### config.mk
export PLATFORM = asap7
export DESIGN_NAME = jtag_ir_dr_chain_flat
export DESIGN_NICKNAME = d
export VERILOG_FILES = /design/src/rtl/jtag_ir_dr_chain_if.sv /design/src/rtl/jtag_ir_dr_chain.sv /design/src/flat_wrapper.sv
export SDC_FILE = /design/constraint.sdc
export NUM_CORES = 1
export LEC_CHECK = 0
export BUFFER_PORTS_ARGS = -buffer_cell BUFx2_ASAP7_75t_R
export CAP_MARGIN = 40
export CORE_MARGIN = 1.5
export CORE_UTILIZATION = 43
export CORNER = TC
export DETAILED_ROUTE_END_ITERATION = 10
export PLACE_DENSITY = 0.66
export SLEW_MARGIN = 30
export SYNTH_ARGS = -nofsm -noshare
export SYNTH_HDL_FRONTEND = slang
export SYNTH_SLANG_ARGS = --single-unit
### constraint.sdc
# times in ps, capacitances in fF
create_clock -name TCK -period 369 [get_ports TCK]
set_input_delay 0 -clock TCK [delete_from_list [all_inputs] [get_ports TCK]]
set_output_delay 0 -clock TCK [all_outputs]
set_load 10 [all_outputs]
### src/rtl/jtag_ir_dr_chain_if.sv
// Interface between the TAP-side driver / core logic and the IR/DR chain.
// master: TAP controller plus core (drives TDI, tap_state, user_cap_data).
// slave:  the IR/DR chain itself.
interface jtag_ir_dr_chain_if #(
    parameter int unsigned IR_WIDTH = 4,
    parameter int unsigned DR_WIDTH = 32
);
    logic                TDI;
    logic [3:0]          tap_state;
    logic                TDO;
    logic                TDO_EN;
    logic [IR_WIDTH-1:0] ir_out;
    logic                user_sel;
    logic [DR_WIDTH-1:0] user_cap_data;
    logic [DR_WIDTH-1:0] user_upd_data;
    logic                user_upd_stb;

    modport master (
        output TDI, tap_state, user_cap_data,
        input  TDO, TDO_EN, ir_out, user_sel, user_upd_data, user_upd_stb
    );

    modport slave (
        input  TDI, tap_state, user_cap_data,
        output TDO, TDO_EN, ir_out, user_sel, user_upd_data, user_upd_stb
    );
endinterface

### src/rtl/jtag_ir_dr_chain.sv
// JTAG instruction / data register chain sitting behind the TAP state machine.
// Implements IR, BYPASS, optional IDCODE and one USER data register plus the TDO mux.
// Optional feature macro: JTAG_IDCODE_EN (IDCODE register present, reset opcode IDCODE).
module jtag_ir_dr_chain #(
    parameter int unsigned         IR_WIDTH   = 4,
    parameter int unsigned         DR_WIDTH   = 32,
    parameter logic [31:0]         IDCODE_VAL = 32'h1234_5ABD,
    parameter logic [IR_WIDTH-1:0] OPC_IDCODE = IR_WIDTH'(1),
    parameter logic [IR_WIDTH-1:0] OPC_USER   = IR_WIDTH'(2),
    parameter logic [IR_WIDTH-1:0] OPC_BYPASS = '1
) (
    input  logic                 TCK,
    input  logic                 TRST,
    jtag_ir_dr_chain_if.slave    jtag
);

    typedef enum logic [3:0] {
        StTlr   = 4'h0, StRti   = 4'h1, StSelDr = 4'h2, StCapDr = 4'h3,
        StShDr  = 4'h4, StEx1Dr = 4'h5, StPDr   = 4'h6, StEx2Dr = 4'h7,
        StUpDr  = 4'h8, StSelIr = 4'h9, StCapIr = 4'hA, StShIr  = 4'hB,
        StEx1Ir = 4'hC, StPIr   = 4'hD, StEx2Ir = 4'hE, StUpIr  = 4'hF
    } tap_state_e;

    typedef enum logic [1:0] {SelBypass, SelIdcode, SelUser} dr_sel_e;

`ifdef JTAG_IDCODE_EN
    localparam logic [IR_WIDTH-1:0] IrReset = OPC_IDCODE;
`else
    localparam logic [IR_WIDTH-1:0] IrReset = OPC_BYPASS;
`endif
    // Fixed IR capture pattern: ...0001, lets a host find the IR length.
    localparam logic [IR_WIDTH-1:0] IrCapture = IR_WIDTH'(1);

    tap_state_e          state;
    dr_sel_e             dr_sel;
    logic                sel_lsb;

    logic [IR_WIDTH-1:0] ir_shift_q, ir_shift_d;
    logic [IR_WIDTH-1:0] ir_out_q, ir_out_d;
    logic                bypass_q, bypass_d;
    logic [DR_WIDTH-1:0] user_shift_q, user_shift_d;
    logic [DR_WIDTH-1:0] user_upd_data_q, user_upd_data_d;
    logic                user_upd_stb_q, user_upd_stb_d;
`ifdef JTAG_IDCODE_EN
    logic [31:0]         id_shift_q, id_shift_d;
`else
    // IDCODE parameters are intentionally unused when the register is absent.
    logic                unused_idcode;
    assign unused_idcode = ^{IDCODE_VAL, OPC_IDCODE};
`endif

    assign state = tap_state_e'(jtag.tap_state);

    // Instruction decode; anything unrecognised selects BYPASS.
    always_comb begin
        dr_sel = SelBypass;
        if (ir_out_q == OPC_USER) begin
            dr_sel = SelUser;
        end
`ifdef JTAG_IDCODE_EN
        else if (ir_out_q == OPC_IDCODE) begin
            dr_sel = SelIdcode;
        end
`endif
    end

    // LSB of the currently selected data register.
    always_comb begin
        sel_lsb = bypass_q;
        case (dr_sel)
            SelUser:   sel_lsb = user_shift_q[0];
`ifdef JTAG_IDCODE_EN
            SelIdcode: sel_lsb = id_shift_q[0];
`endif
            default:   sel_lsb = bypass_q;
        endcase
    end

    // Next-state for all registers, keyed on the TAP state being left.
    always_comb begin
        ir_shift_d      = ir_shift_q;
        ir_out_d        = ir_out_q;
        bypass_d        = bypass_q;
        user_shift_d    = user_shift_q;
        user_upd_data_d = user_upd_data_q;
        user_upd_stb_d  = 1'b0;
`ifdef JTAG_IDCODE_EN
        id_shift_d      = id_shift_q;
`endif
        case (state)
            StTlr:   ir_out_d   = IrReset;
            StCapIr: ir_shift_d = IrCapture;
            StShIr:  ir_shift_d = {jtag.TDI, ir_shift_q[IR_WIDTH-1:1]};
            StUpIr:  ir_out_d   = ir_shift_q;
            StCapDr: begin
                case (dr_sel)
                    SelUser:   user_shift_d = jtag.user_cap_data;
`ifdef JTAG_IDCODE_EN
                    SelIdcode: id_shift_d   = IDCODE_VAL;
`endif
                    default:   bypass_d     = 1'b0;
                endcase
            end
            StShDr: begin
                case (dr_sel)
                    // Concat-and-shift form also works when DR_WIDTH is 1.
                    SelUser:   user_shift_d = DR_WIDTH'({jtag.TDI, user_shift_q} >> 1);
`ifdef JTAG_IDCODE_EN
                    SelIdcode: id_shift_d   = {jtag.TDI, id_shift_q[31:1]};
`endif
                    default:   bypass_d     = jtag.TDI;
                endcase
            end
            StUpDr: begin
                if (dr_sel == SelUser) begin
                    user_upd_data_d = user_shift_q;
                    user_upd_stb_d  = 1'b1;
                end
            end
            default: ;
        endcase
    end

    // State registers; TRST clears everything immediately.
    always_ff @(posedge TCK or negedge TRST) begin
        if (!TRST) begin
            ir_shift_q      <= '0;
            ir_out_q        <= IrReset;
            bypass_q        <= 1'b0;
            user_shift_q    <= '0;
            user_upd_data_q <= '0;
            user_upd_stb_q  <= 1'b0;
`ifdef JTAG_IDCODE_EN
            id_shift_q      <= '0;
`endif
        end else begin
            ir_shift_q      <= ir_shift_d;
            ir_out_q        <= ir_out_d;
            bypass_q        <= bypass_d;
            user_shift_q    <= user_shift_d;
            user_upd_data_q <= user_upd_data_d;
            user_upd_stb_q  <= user_upd_stb_d;
`ifdef JTAG_IDCODE_EN
            id_shift_q      <= id_shift_d;
`endif
        end
    end

    // Output mux: TDO driven only in the two shift states.
    always_comb begin
        jtag.TDO    = 1'b0;
        jtag.TDO_EN = 1'b0;
        if (state == StShIr) begin
            jtag.TDO    = ir_shift_q[0];
            jtag.TDO_EN = 1'b1;
        end else if (state == StShDr) begin
            jtag.TDO    = sel_lsb;
            jtag.TDO_EN = 1'b1;
        end
    end

    assign jtag.ir_out        = ir_out_q;
    assign jtag.user_sel      = (ir_out_q == OPC_USER);
    assign jtag.user_upd_data = user_upd_data_q;
    assign jtag.user_upd_stb  = user_upd_stb_q;

endmodule

### src/flat_wrapper.sv
// flat-port wrapper written by rule: the top's interface ports become plain ports
module jtag_ir_dr_chain_flat 
#(
    parameter int unsigned         IR_WIDTH   = 4,
    parameter int unsigned         DR_WIDTH   = 32,
    parameter logic [31:0]         IDCODE_VAL = 32'h1234_5ABD,
    parameter logic [IR_WIDTH-1:0] OPC_IDCODE = IR_WIDTH'(1),
    parameter logic [IR_WIDTH-1:0] OPC_USER   = IR_WIDTH'(2),
    parameter logic [IR_WIDTH-1:0] OPC_BYPASS = '1
)
  (TCK, TRST, jtag_TDI, jtag_tap_state, jtag_user_cap_data, jtag_TDO, jtag_TDO_EN, jtag_ir_out, jtag_user_sel, jtag_user_upd_data, jtag_user_upd_stb);
  jtag_ir_dr_chain_if #(.IR_WIDTH(IR_WIDTH), .DR_WIDTH(DR_WIDTH)) jtag_i ();
  input  logic TCK;
  input  logic TRST;
  input wire logic [$bits(jtag_i.TDI)-1:0] jtag_TDI;
  input wire logic [$bits(jtag_i.tap_state)-1:0] jtag_tap_state;
  input wire logic [$bits(jtag_i.user_cap_data)-1:0] jtag_user_cap_data;
  output wire logic [$bits(jtag_i.TDO)-1:0] jtag_TDO;
  output wire logic [$bits(jtag_i.TDO_EN)-1:0] jtag_TDO_EN;
  output wire logic [$bits(jtag_i.ir_out)-1:0] jtag_ir_out;
  output wire logic [$bits(jtag_i.user_sel)-1:0] jtag_user_sel;
  output wire logic [$bits(jtag_i.user_upd_data)-1:0] jtag_user_upd_data;
  output wire logic [$bits(jtag_i.user_upd_stb)-1:0] jtag_user_upd_stb;
  assign jtag_i.TDI = jtag_TDI;
  assign jtag_i.tap_state = jtag_tap_state;
  assign jtag_i.user_cap_data = jtag_user_cap_data;
  assign jtag_TDO = jtag_i.TDO;
  assign jtag_TDO_EN = jtag_i.TDO_EN;
  assign jtag_ir_out = jtag_i.ir_out;
  assign jtag_user_sel = jtag_i.user_sel;
  assign jtag_user_upd_data = jtag_i.user_upd_data;
  assign jtag_user_upd_stb = jtag_i.user_upd_stb;
  jtag_ir_dr_chain #(.IR_WIDTH(IR_WIDTH), .DR_WIDTH(DR_WIDTH), .IDCODE_VAL(IDCODE_VAL), .OPC_IDCODE(OPC_IDCODE), .OPC_USER(OPC_USER), .OPC_BYPASS(OPC_BYPASS)) u_core (.TCK(TCK), .TRST(TRST), .jtag(jtag_i));
endmodule
# Word-level counts from Yosys, hierarchy flattened
# Index checks and enable logic that the tools add are counted.
[totals] regBits=74 out_inout_bits=40
[op_classes] eq_ne=12 n_mux=16 reduce_logical=7
[op_table] operator="$mux 32" count=2
[op_table] operator="$pmux 32 s2" count=1
[op_table] operator="$eq 4x4->1 const B" count=4
[op_table] operator="$pmux 4 s2" count=2
[op_table] operator="$mux 1" count=9
[op_table] operator="$eq 4x2->1 const B" count=2
[op_table] operator="$reduce_and 3->1" count=2
[op_table] operator="$reduce_bool 2->1" count=3
[op_table] operator="$eq 4x3->1 const B" count=1
[op_table] operator="$logic_not 4->1" count=1
[op_table] operator="$ne 2x1->1 const B" count=2
[op_table] operator="$ne 2x2->1 const B" count=2
[op_table] operator="$eq 2x2->1 const B" count=1
[op_table] operator="$mux 2" count=1
[op_table] operator="$pmux 1 s2" count=1
[op_table] operator="$reduce_and 2->1" count=1

# Longest topological paths before layout
# Gate-level depths: netlist of run 1.
[depth] depth_word=6 mapped_depth=8

# Least setup slack after synthesis of run 1
# OpenSTA, ideal clock, no wires.
[synth_timing] kind="reg2out" start="register u_core.ir_out_q[2] (netlist: u_core.jtag.ir_out[2])" end="output jtag_TDO" t_arrival_ps=300.0 required_time_ps=369.0 setup_slack_ps=69.0 stages_incl_launch_ff=7 path_buffers=0 cell_sequence="DFFASRHQNx1 > INVx2 > OR4x1 > INVx1 > AND2x2 > AO21x1 > OAI22x1"
[synth_between] elab_chain_len=6
[synth_lines] element="start, declared" line="jtag_ir_dr_chain.sv:39" rtl="logic [IR_WIDTH-1:0] ir_out_q, ir_out_d;"
[synth_lines] element="start signal, assigned" line="jtag_ir_dr_chain.sv:128" rtl="ir_out_q <= IrReset;"
[synth_lines] element="start signal, assigned" line="jtag_ir_dr_chain.sv:138" rtl="ir_out_q <= ir_out_d;"
[synth_lines] element="$eq 4x2->1"
[synth_lines] element="named net jtag_user_sel" line="flat_wrapper.sv:21" rtl="output wire logic [$bits(jtag_i.user_sel)-1:0] jtag_user_sel;"
[synth_lines] element="$mux 2" line="jtag_ir_dr_chain.sv:57" rtl="if (ir_out_q == OPC_USER) begin"
[synth_lines] element="$eq 2x2->1" line="jtag_ir_dr_chain.sv:70" rtl="case (dr_sel)"
[synth_lines] element="$mux 1" line="jtag_ir_dr_chain.sv:70"
[synth_lines] element="$mux 1" line="jtag_ir_dr_chain.sv:156" rtl="end else if (state == StShDr) begin"
[synth_lines] element="$mux 1" line="jtag_ir_dr_chain.sv:153" rtl="if (state == StShIr) begin"
[synth_lines] element="end, declared" line="flat_wrapper.sv:18" rtl="output wire logic [$bits(jtag_i.TDO)-1:0] jtag_TDO;"
# The timed path passes the listed nets, and every way through them passes these cells.

# Final worst setup path of run 1
[layout_timing] start="register u_core.ir_out_q[2] (netlist: u_core.jtag.ir_out[2])" end="register u_core.user_shift_q[27]"
[layout_between] elab_chain_len=5 word_cells_on_any_way=6 classes_between="eq/ne (4); mux (1); reduce/logical (1)"
[layout_lines] element="$eq 4x2->1 (*)" line="jtag_ir_dr_chain.sv:57"
[layout_lines] element="$mux 2 (*)" line="jtag_ir_dr_chain.sv:57"
[layout_lines] element="$eq 2x2->1 (*)" line="jtag_ir_dr_chain.sv:96, jtag_ir_dr_chain.sv:105"
[layout_lines] element="$ne 2x1->1 (no source line)"
[layout_lines] element="$reduce_and 3->1 (no source line) (*)"
[layout_lines] element="end signal, assigned" line="jtag_ir_dr_chain.sv:140" rtl="user_shift_q <= user_shift_d;"
[layout_lines] element="end, declared" line="jtag_ir_dr_chain.sv:41" rtl="logic [DR_WIDTH-1:0] user_shift_q, user_shift_d;"
# Mark *: on every way between the ends. The rest lies on a longest branch, timed or not.
# A chain may end at the register's enable or synchronous reset.

==> flow_metrics.tcl, run 1 <==
set metrics [dict create \
    outcome "finished, final reports clean" \
    syn_avg_cell_area_um2 0.147 \
    grtUsageTotal 0.0667 \
    setup_viol 0 \
    reg2reg_from "u_core.jtag.ir_out[2]" \
    synthFlopType "DFFASRHQNx1" \
    timing.final.max_slew_violations 0 \
    cp.depth 6 \
    post-route-period-util 0.882 \
    worst_setup_path_start_kind "flip-flop" \
    arrival_ps 371 \
    crit_required_ps 414 \
    slew-limit-headroom 0.479 \
    drt-initial-drc-count 116 \
    crit_start "u_core.jtag.ir_out[2]" \
    ios 79 \
    gp_congestion 0.520 \
    cts_buffer_depth 2 \
    seq_area_frac_synth 0.517 \
    die_area_um2 203 \
    yosys_warnings 1 \
    ys_seq_elements 74 \
    dp_hpwl_um 700 \
    die_h_um 14.2 \
    path_class "reg -> reg" \
    endpoint_kind "flip-flop" \
    synthDistinctLibCells 22 \
    drt_drc_violations_left 0 \
    yosys.area.top_type "DFFASRHQNx1" \
    netlist_area_um2 54.3 \
    numCtsBuffers 9 \
    crit_buf_inv 2 \
    wl_per_cell_um 1.56 \
    cap_violations 0 \
    ctsResizeCount 0 \
    cp_slowest_stage_delay_ps 74 \
    synth_area_leaders "DFFASRHQNx1, OA21x2, NAND2x1" \
    path_cells "INVx2 -> OR4x1 -> AO21x2 -> BUFx6f -> NAND2x1 -> OA21x2" \
    finalHoldViolCount 0 \
    rr_worst_depth 6 \
    fin_nets 633 \
    worstMarginPinSlew_ps 167 \
    drive_gt1_frac 0.426 \
    final_util 0.573 \
    fillers 654 \
    fmax_mhz 3070 \
    final_area_um2 71.0 \
    ant_nets 0 \
    clk_pin_slew_ps 24 \
    vdd_drop_max_uv 4170 \
    async_flop_share 1.00 \
    clk_latency_ps 63 \
    grt_overflow_total 0 \
    die_w_um 14.2 \
    grt_pass1_vias 3698 \
    start_util 0.439 \
    htree_levels 3 \
    holdCritPathClass "in -> async" \
    synthToLayoutAreaGrowth_pct 30.7 \
    core_um2 124 \
    power_density_nw_per_um2 6270 \
    cts.sinks 74 \
    place_area_um2 63.2 \
    wl_um 1060 \
    synth_top_area_frac 0.517 \
    rsz0062_at_grt "false" \
    synthTopCellsByCount "DFFASRHQNx1, OA21x2, NAND2x1" \
    cts_tree "done" \
    first_pass_iters 2 \
    diodes 0 \
    viasPerCell 5.82 \
    fin_worst_skew_ps 3.77 \
    cp_max_fo 64 \
    ff2ff_setup_slack_ps 43 \
    p_leak_nw 55.3 \
    synth_most_common_cell "DFFASRHQNx1" \
    grt_pass1_wl_um 1700 \
    finalPower_w 0.000445 \
    min_period_ps 326 \
    netlist_instances 369 \
    cp_top_family "simple AND/OR/NAND/NOR gates" \
    tns_ps 0 \
    grt_max_degree 65 \
    via_count 3963 \
    cp_slowest_cell "DFFASRHQNx1" \
    core.rowCount 41 \
    io_buffers 78 \
    root_buffer "BUFx4" \
]
-- final cells by class --
| cell class | instances | area, um^2 | share of cell area |
|---|---|---|---|
| clock buffer | 13 | 1.57 | 0.0222 |
| clock inverter | 3 | 0.233 | 0.00329 |
| inverter | 44 | 1.97 | 0.0277 |
| multi-input combinational | 226 | 21.3 | 0.300 |
| sequential | 74 | 28.1 | 0.395 |
| tap | 82 | 2.39 | 0.0337 |
| tie | 74 | 3.24 | 0.0456 |
| timing repair buffer | 165 | 12.2 | 0.172 |
-- worst paths after layout --
| kind | end |
|---|---|
| max reg2reg | u_core.user_shift_q[27] |
| min | u_core.user_shift_q[30] |
| max | u_core.user_shift_q[27] |
| min reg2reg | u_core.jtag.ir_out[0] |
| max in group asynchronous | u_core.ir_shift_q[1] |
| min in group TCK | u_core.ir_shift_q[2] |
-- sequential cells by signal, indices dropped and copies added, names as in the netlist --
signal and cells:
u_core.jtag.ir_out 4, u_core.bypass_q 1, u_core.ir_shift_q 4, u_core.jtag.user_upd_stb 1
u_core.user_shift_q 32, u_core.jtag.user_upd_data 32
-- worst min-delay path, cell delays in order --
cell and delay (ps):
BUFx2 13, BUFx2 15, BUFx2 16, BUFx2 21, BUFx6f 34
-- per-stage QoR --
stage | setup WS (ps) | cells | hold WS, ps
2_1_floorplan | 69.0 | 442 | -26.7
3_5_place_dp | 84.0 | 584 | 29.7
4_1_cts | 44.1 | 681 | 1.22
6_report | 43.5 | 681 | 3.24
3_3_place_gp | 90.5 | 584 | 29.6
5_1_grt | 33.0 | 681 | 4.65
-- where the power goes --
group / total [W] / internal [W] / switching, W
clock: 0.000166 / 0.0000815 / 0.0000843
combinational: 0.0000849 / 0.0000385 / 0.0000463
sequential: 0.000194 / 0.000185 / 0.00000913
-- what timing repair did --
item	CTS	global route
hold endpoints to repair	76	0
setup buffers	0	0
hold buffers	81	0
-- placed cells by master, fill, tap and decap left out, types with 2 or more instances in the layout --
| cell type | n |
|---|---|
| INVx1 | 41 |
| DFFASRHQNx1 | 74 |
| OA21x2 | 68 |
| INVx3 | 2 |
| OR3x1 | 3 |
| BUFx6f | 2 |
| AO21x1 | 38 |
| BUFx3 | 4 |
| TIEHIx1 | 74 |
| BUFx2 | 160 |
| OAI22x1 | 4 |
| OAI21x1 | 4 |
| BUFx10 | 2 |
| NAND2x1 | 67 |
| OR4x1 | 3 |
| BUFx4 | 9 |
| AND3x1 | 2 |
| NOR2x1 | 33 |
| INVx2 | 3 |
-- routing by layer --
metal / vias up / global-route usage / wire (um)
M1: 1551 / - / -
M6: 0 / 0 / 0
M5: 0 / 0.0311 / 55
M3: 191 / 0.131 / 515
M7: - / 0 / 0
M4: 57 / 0.0236 / 96
M2: 2164 / 0.143 / 392
-- logic make-up (layout without fill, tap and decap cells) --
family | Yosys count | count (layout) | synth area share
compound gates | 117 | 117 | 0.215
other cells | 1 | 74 | 0.000806
buf+inv | 68 | 225 | 0.0905
simple gates | 109 | 109 | 0.176
flops | 74 | 74 | 0.517
Note: power is estimated with default switching activity, not from simulation.
==> inputs of run 2 (changes only) <==
Settings changed: RECOVER_POWER from default to 100.
==> run 2 against run 1 <==
Routed wire length stayed put. Clock-buffer cell count stayed put. Critical path depth is the same. First-iteration DRC count shrank 16%. Fmax decreased by 5.0%. Global-route usage stayed put. Utilization down 0.14 points.
==> flow_metrics.tcl, run 2 (synthesis results as in run 1) <==
set metrics [dict create \
    drive_gt1_frac 0.426 \
    cts_buffer_depth 2 \
    root_buffer "BUFx4" \
    place_ws_ps 84.0 \
    start_util 0.439 \
    gp_congestion 0.520 \
    clk_latency_ps 63 \
    die_area_um2 203 \
    place_area_um2 63.2 \
    path_cells "INVx2 -> OR4x1 -> AO21x2 -> BUFx3 -> NAND2x1 -> OA21x2" \
    ios 79 \
    cp_max_fo 64 \
    wl_um 1060 \
    first_pass_iters 2 \
    post-cts-setup-buffers 0 \
    drt_drc_violations_left 0 \
    final_cell_mix "BUFx2, DFFASRHQNx1, TIEHIx1" \
    crit_required_ps 415 \
    slew-limit-headroom 0.366 \
    grt_max_degree 65 \
    cp.depth 6 \
    outcome "finished, final reports clean" \
    final_area_um2 70.8 \
    wl_per_cell_um 1.56 \
    clk_pin_slew_ps 23 \
    synthToLayoutAreaGrowth_pct 30.4 \
    layout_commonest_cell "BUFx2" \
    drt-initial-drc-count 98 \
    holdCritPathClass "in -> async" \
    cts.sinks 74 \
    endpoint_kind "flip-flop" \
    finalHoldViolCount 0 \
    crit_buf_inv 2 \
    grtUsageTotal 0.0667 \
    worstMarginPinSlew_ps 203 \
    core.rowCount 41 \
    htree_levels 3 \
    fin_worst_skew_ps 3.69 \
    vdd_drop_max_uv 4170 \
    ff2ff_setup_slack_ps 26 \
    post-route-period-util 0.929 \
    diodes 0 \
    cp_top_family "simple AND/OR/NAND/NOR gates" \
    dp_hpwl_um 700 \
    cts_tree "done" \
    fin_nets 633 \
    ant_nets 0 \
    die_w_um 14.2 \
    grt_overflow_total 0 \
    finalPower_w 0.000445 \
    cap_violations 0 \
    cp_slowest_cell "DFFASRHQNx1" \
    power_density_nw_per_um2 6290 \
    rr_worst_depth 6 \
    timing.final.max_slew_violations 0 \
    path_class "reg -> reg" \
    setup_viol 0 \
    cp_slowest_stage_delay_ps 73 \
    grt_pass1_vias 3698 \
    tns_ps 0 \
    arrival_ps 389 \
    fmax_mhz 2920 \
    core_um2 124 \
    rsz0062_at_grt "false" \
    p_leak_nw 54.8 \
    min_period_ps 343 \
    numCtsBuffers 9 \
    timing.rr.end "u_core.user_shift_q[14]" \
    io_buffers 78 \
    ctsResizeCount 0 \
    final.setup.worst_slack_ps 26.3 \
    viasPerCell 5.83 \
    via_count 3969 \
    grt_pass1_wl_um 1700 \
    reg2reg_from "u_core.jtag.ir_out[2]" \
    worst_setup_path_start_kind "flip-flop" \
    hold_buffers 81 \
    die_h_um 14.2 \
]
-- run 2: cell count changes in the layout (fill, tap and decap cells not counted) --
| cell | before | now |
|---|---|---|
| BUFx6f | 2 | 0 |
| BUFx3 | 4 | 2 |
| BUFx2 | 160 | 164 |
-- run 2: how the worst max path moves through the flow --
stage                                    to             startpoint
finish              u_core.user_shift_q[14]  u_core.jtag.ir_out[2]
global route        u_core.user_shift_q[14]  u_core.jtag.ir_out[2]
CTS                                jtag_TDO  u_core.jtag.ir_out[2]
detailed placement  u_core.user_shift_q[14]  u_core.jtag.ir_out[2]
global placement    u_core.user_shift_q[13]  u_core.jtag.ir_out[2]
floorplan                          jtag_TDO  u_core.jtag.ir_out[2]
-- run 2: cell type report --
class | count | area (um^2)
sequential | 74 | 28.1
multi-input combinational | 226 | 21.3
tie | 74 | 3.24
timing repair buffer | 165 | 12.1
fill | 655 | 53.0
inverter | 44 | 1.97
tap | 82 | 2.39
clock inverter | 3 | 0.233
clock buffer | 13 | 1.57
-- run 2: metal layers --
layer  up-vias  global-route usage  wire (um)
M1        1551                   -          -
M2        2171               0.143        390
M3         190               0.131        518
M4          57              0.0236         96
M5           0              0.0311         55
M6           0                   0          0
M7           -                   0          0
-- run 2: tightest hold or removal path: stages --
cell and delay [ps]:
BUFx2 13, BUFx2 15, BUFx2 16, BUFx2 20
BUFx2 29
-- run 2: through the flow --
step	hold WS, ps	std cells	utilization
floorplan	-26.7	442	-
global placement	29.6	584	0.511
detailed placement	29.7	584	0.511
CTS	1.22	681	0.573
global route	3.98	681	0.572
finish	3.97	681	0.572
-- run 2: where the power goes --
part | switching [W] | internal, W
Combinational | 0.0000463 | 0.0000383
Clock | 0.0000844 | 0.0000815
Sequential | 0.00000915 | 0.000185
Total | 0.000140 | 0.000305
==> inputs of run 3 (changes only) <==
Settings changed: CORE_MARGIN 1.5 to default, HOLD_SLACK_MARGIN from default to 12.0.
Clock period 369 ps to 430 ps, I/O delays scaled along.
==> run 3 against run 2 <==
Die area is 14% lower. Utilization is 2.8 points higher. Clock skew is 1.2 ps higher. Power is 12% lower. Fmax is 0.74% higher. Cell count is 6.0% higher. Via count is 5.0% higher. Setup slack better by 64 ps. Largest power group unchanged. Sequential power is 14% lower. Non-clock buffer count is 41 higher. Routed wire length is 0.38% higher. Combinational power is 3.8% lower.
==> flow_metrics.tcl, run 3 (synthesis results as in run 1) <==
set metrics [dict create \
    rr_worst_depth 6 \
    p_leak_nw 59.2 \
    ant_nets 0 \
    min_period_ps 340 \
    via_count 4168 \
    clkPwrFrac 0.363 \
    cts.sinks 74 \
    rsz0062_at_grt "false" \
    endpoint_kind "flip-flop" \
    grt_overflow_total 0 \
    worstMarginPinSlew_ps 159 \
    p_int_w 0.000267 \
    start_util 0.439 \
    core.rowCount 41 \
    ios 79 \
    drt_drc_violations_left 0 \
    timing.rr.end "u_core.user_shift_q[29]" \
    combinationalPowerShare 0.209 \
    timing.final.max_slew_violations 0 \
    p_switching_w 0.000123 \
    core_um2 124 \
    fin_nets 674 \
    path_cells "INVx2 -> OR4x1 -> AO21x2 -> BUFx6f -> NAND2x1 -> OA21x2" \
    grt_pass1_wl_um 1810 \
    diodes 0 \
    crit_required_ps 477 \
    wl_um 1060 \
    gp_congestion 0.512 \
    worst_setup_path_start_kind "flip-flop" \
    die_w_um 13.2 \
    drt-initial-drc-count 78 \
    ctsResizeCount 0 \
    hold_ws_ps 16.1 \
    place_area_um2 63.8 \
    finalHoldViolCount 0 \
    viasPerCell 5.77 \
    cts_tree "done" \
    clk_pin_slew_ps 23 \
    grt_max_degree 37 \
    outcome "finished, final reports clean" \
    drive_gt1_frac 0.463 \
    final_cell_mix "BUFx2, DFFASRHQNx1, TIEHIx1" \
    vdd_drop_max_uv 3270 \
    cap_violations 0 \
    reg2reg_from "u_core.jtag.ir_out[2]" \
    power_frac_seq 0.428 \
    slew-limit-headroom 0.504 \
    dp_hpwl_um 695 \
    power_density_nw_per_um2 5250 \
    arrival_ps 387 \
    cp_slowest_cell "DFFASRHQNx1" \
    io_buffers 78 \
    synthToLayoutAreaGrowth_pct 36.8 \
    tns_ps 0 \
    fin_worst_skew_ps 4.90 \
    cp_max_fo 36 \
    wl_per_cell_um 1.47 \
    path_class "reg -> reg" \
    root_buffer "BUFx4" \
    grtUsageTotal 0.0780 \
    fmax_mhz 2940 \
    crit_buf_inv 2 \
    final_area_um2 74.2 \
    cts_buffer_depth 2 \
    first_pass_iters 4 \
    swShare 0.315 \
    htree_levels 3 \
    cp_slowest_stage_delay_ps 72 \
    ff2ff_setup_slack_ps 90 \
    clk_latency_ps 65 \
    finalPower_w 0.000390 \
    die_area_um2 175 \
    die_h_um 13.2 \
    cp_top_family "compound AO/OA/AOI/OAI gates" \
    grt_pass1_vias 4193 \
    holdCritPathClass "in -> async" \
    numCtsBuffers 9 \
    setup_viol 0 \
    layout_commonest_cell "BUFx2" \
    post-route-period-util 0.791 \
]
## run 3: cell count changes in the layout (fill, tap and decap cells not counted), sizes merged
cell,before,now
BUF,178,219
## run 3: stage by stage
step           worst slack (ps)  instances   util
2_1_floorplan               130        442      -
3_3_place_gp                105        584  0.511
3_5_place_dp                102        586  0.515
4_1_cts                    96.2        722  0.601
5_1_grt                    78.0        722  0.600
6_report                   89.8        722  0.600
## run 3: what timing repair did
action	4_1_cts	5_1_grt
setup buffers	0	0
endpoints found under the hold margin	60	0
hold buffers	120	0
## run 3: final cells by class
cell class              instances  area [um^2]
clock buffers                  13         1.55
well taps                      82         2.39
flip-flops and latches         74         28.1
tie cells                      74         3.24
repair buffers                206         15.5
multi-input cells             226         21.3
fillers                       660         49.5
inverters                      44         1.97
clock inverters                 3        0.248
## run 3: metal layers
| metal | track usage | vias up | part of all wire | wire length (um) |
|---|---|---|---|---|
| M7 | 0 | - | 0 | 0 |
| M6 | 0 | 0 | 0 | 0 |
| M5 | 0.0378 | 0 | 0.051 | 54 |
| M4 | 0.0245 | 57 | 0.072 | 77 |
| M3 | 0.156 | 196 | 0.49 | 519 |
| M2 | 0.167 | 2282 | 0.39 | 412 |
| M1 | - | 1633 | - | - |
## run 3: how the worst max path moves through the flow
stage	from	end	slack (ps)	cells after the start
2_1_floorplan	u_core.jtag.ir_out[2]	jtag_TDO	130	6
3_3_place_gp	u_core.jtag.ir_out[2]	u_core.user_shift_q[3]	105	6
3_5_place_dp	u_core.jtag.ir_out[2]	u_core.user_shift_q[7]	102	6
4_1_cts	u_core.jtag.ir_out[2]	u_core.user_shift_q[4]	96	6
5_1_grt	u_core.jtag.ir_out[2]	u_core.user_shift_q[31]	78	6
6_report	u_core.jtag.ir_out[2]	u_core.user_shift_q[29]	90	6
## run 3: worst min-delay path: stages
cell	delay, ps
BUFx2	13
BUFx2	15
BUFx2	15
BUFx2	20
BUFx2	51
## run 3: power by group through the flow
stage                     clock, W  sequential, W  combinational [W]
after global placement           0       0.000171          0.0000600
after global routing      0.000149       0.000167          0.0000854
after detailed placement         0       0.000172          0.0000608
after floorplan                  0       0.000171          0.0000439
after CTS                 0.000143       0.000167          0.0000813
final                     0.000141       0.000167          0.0000814
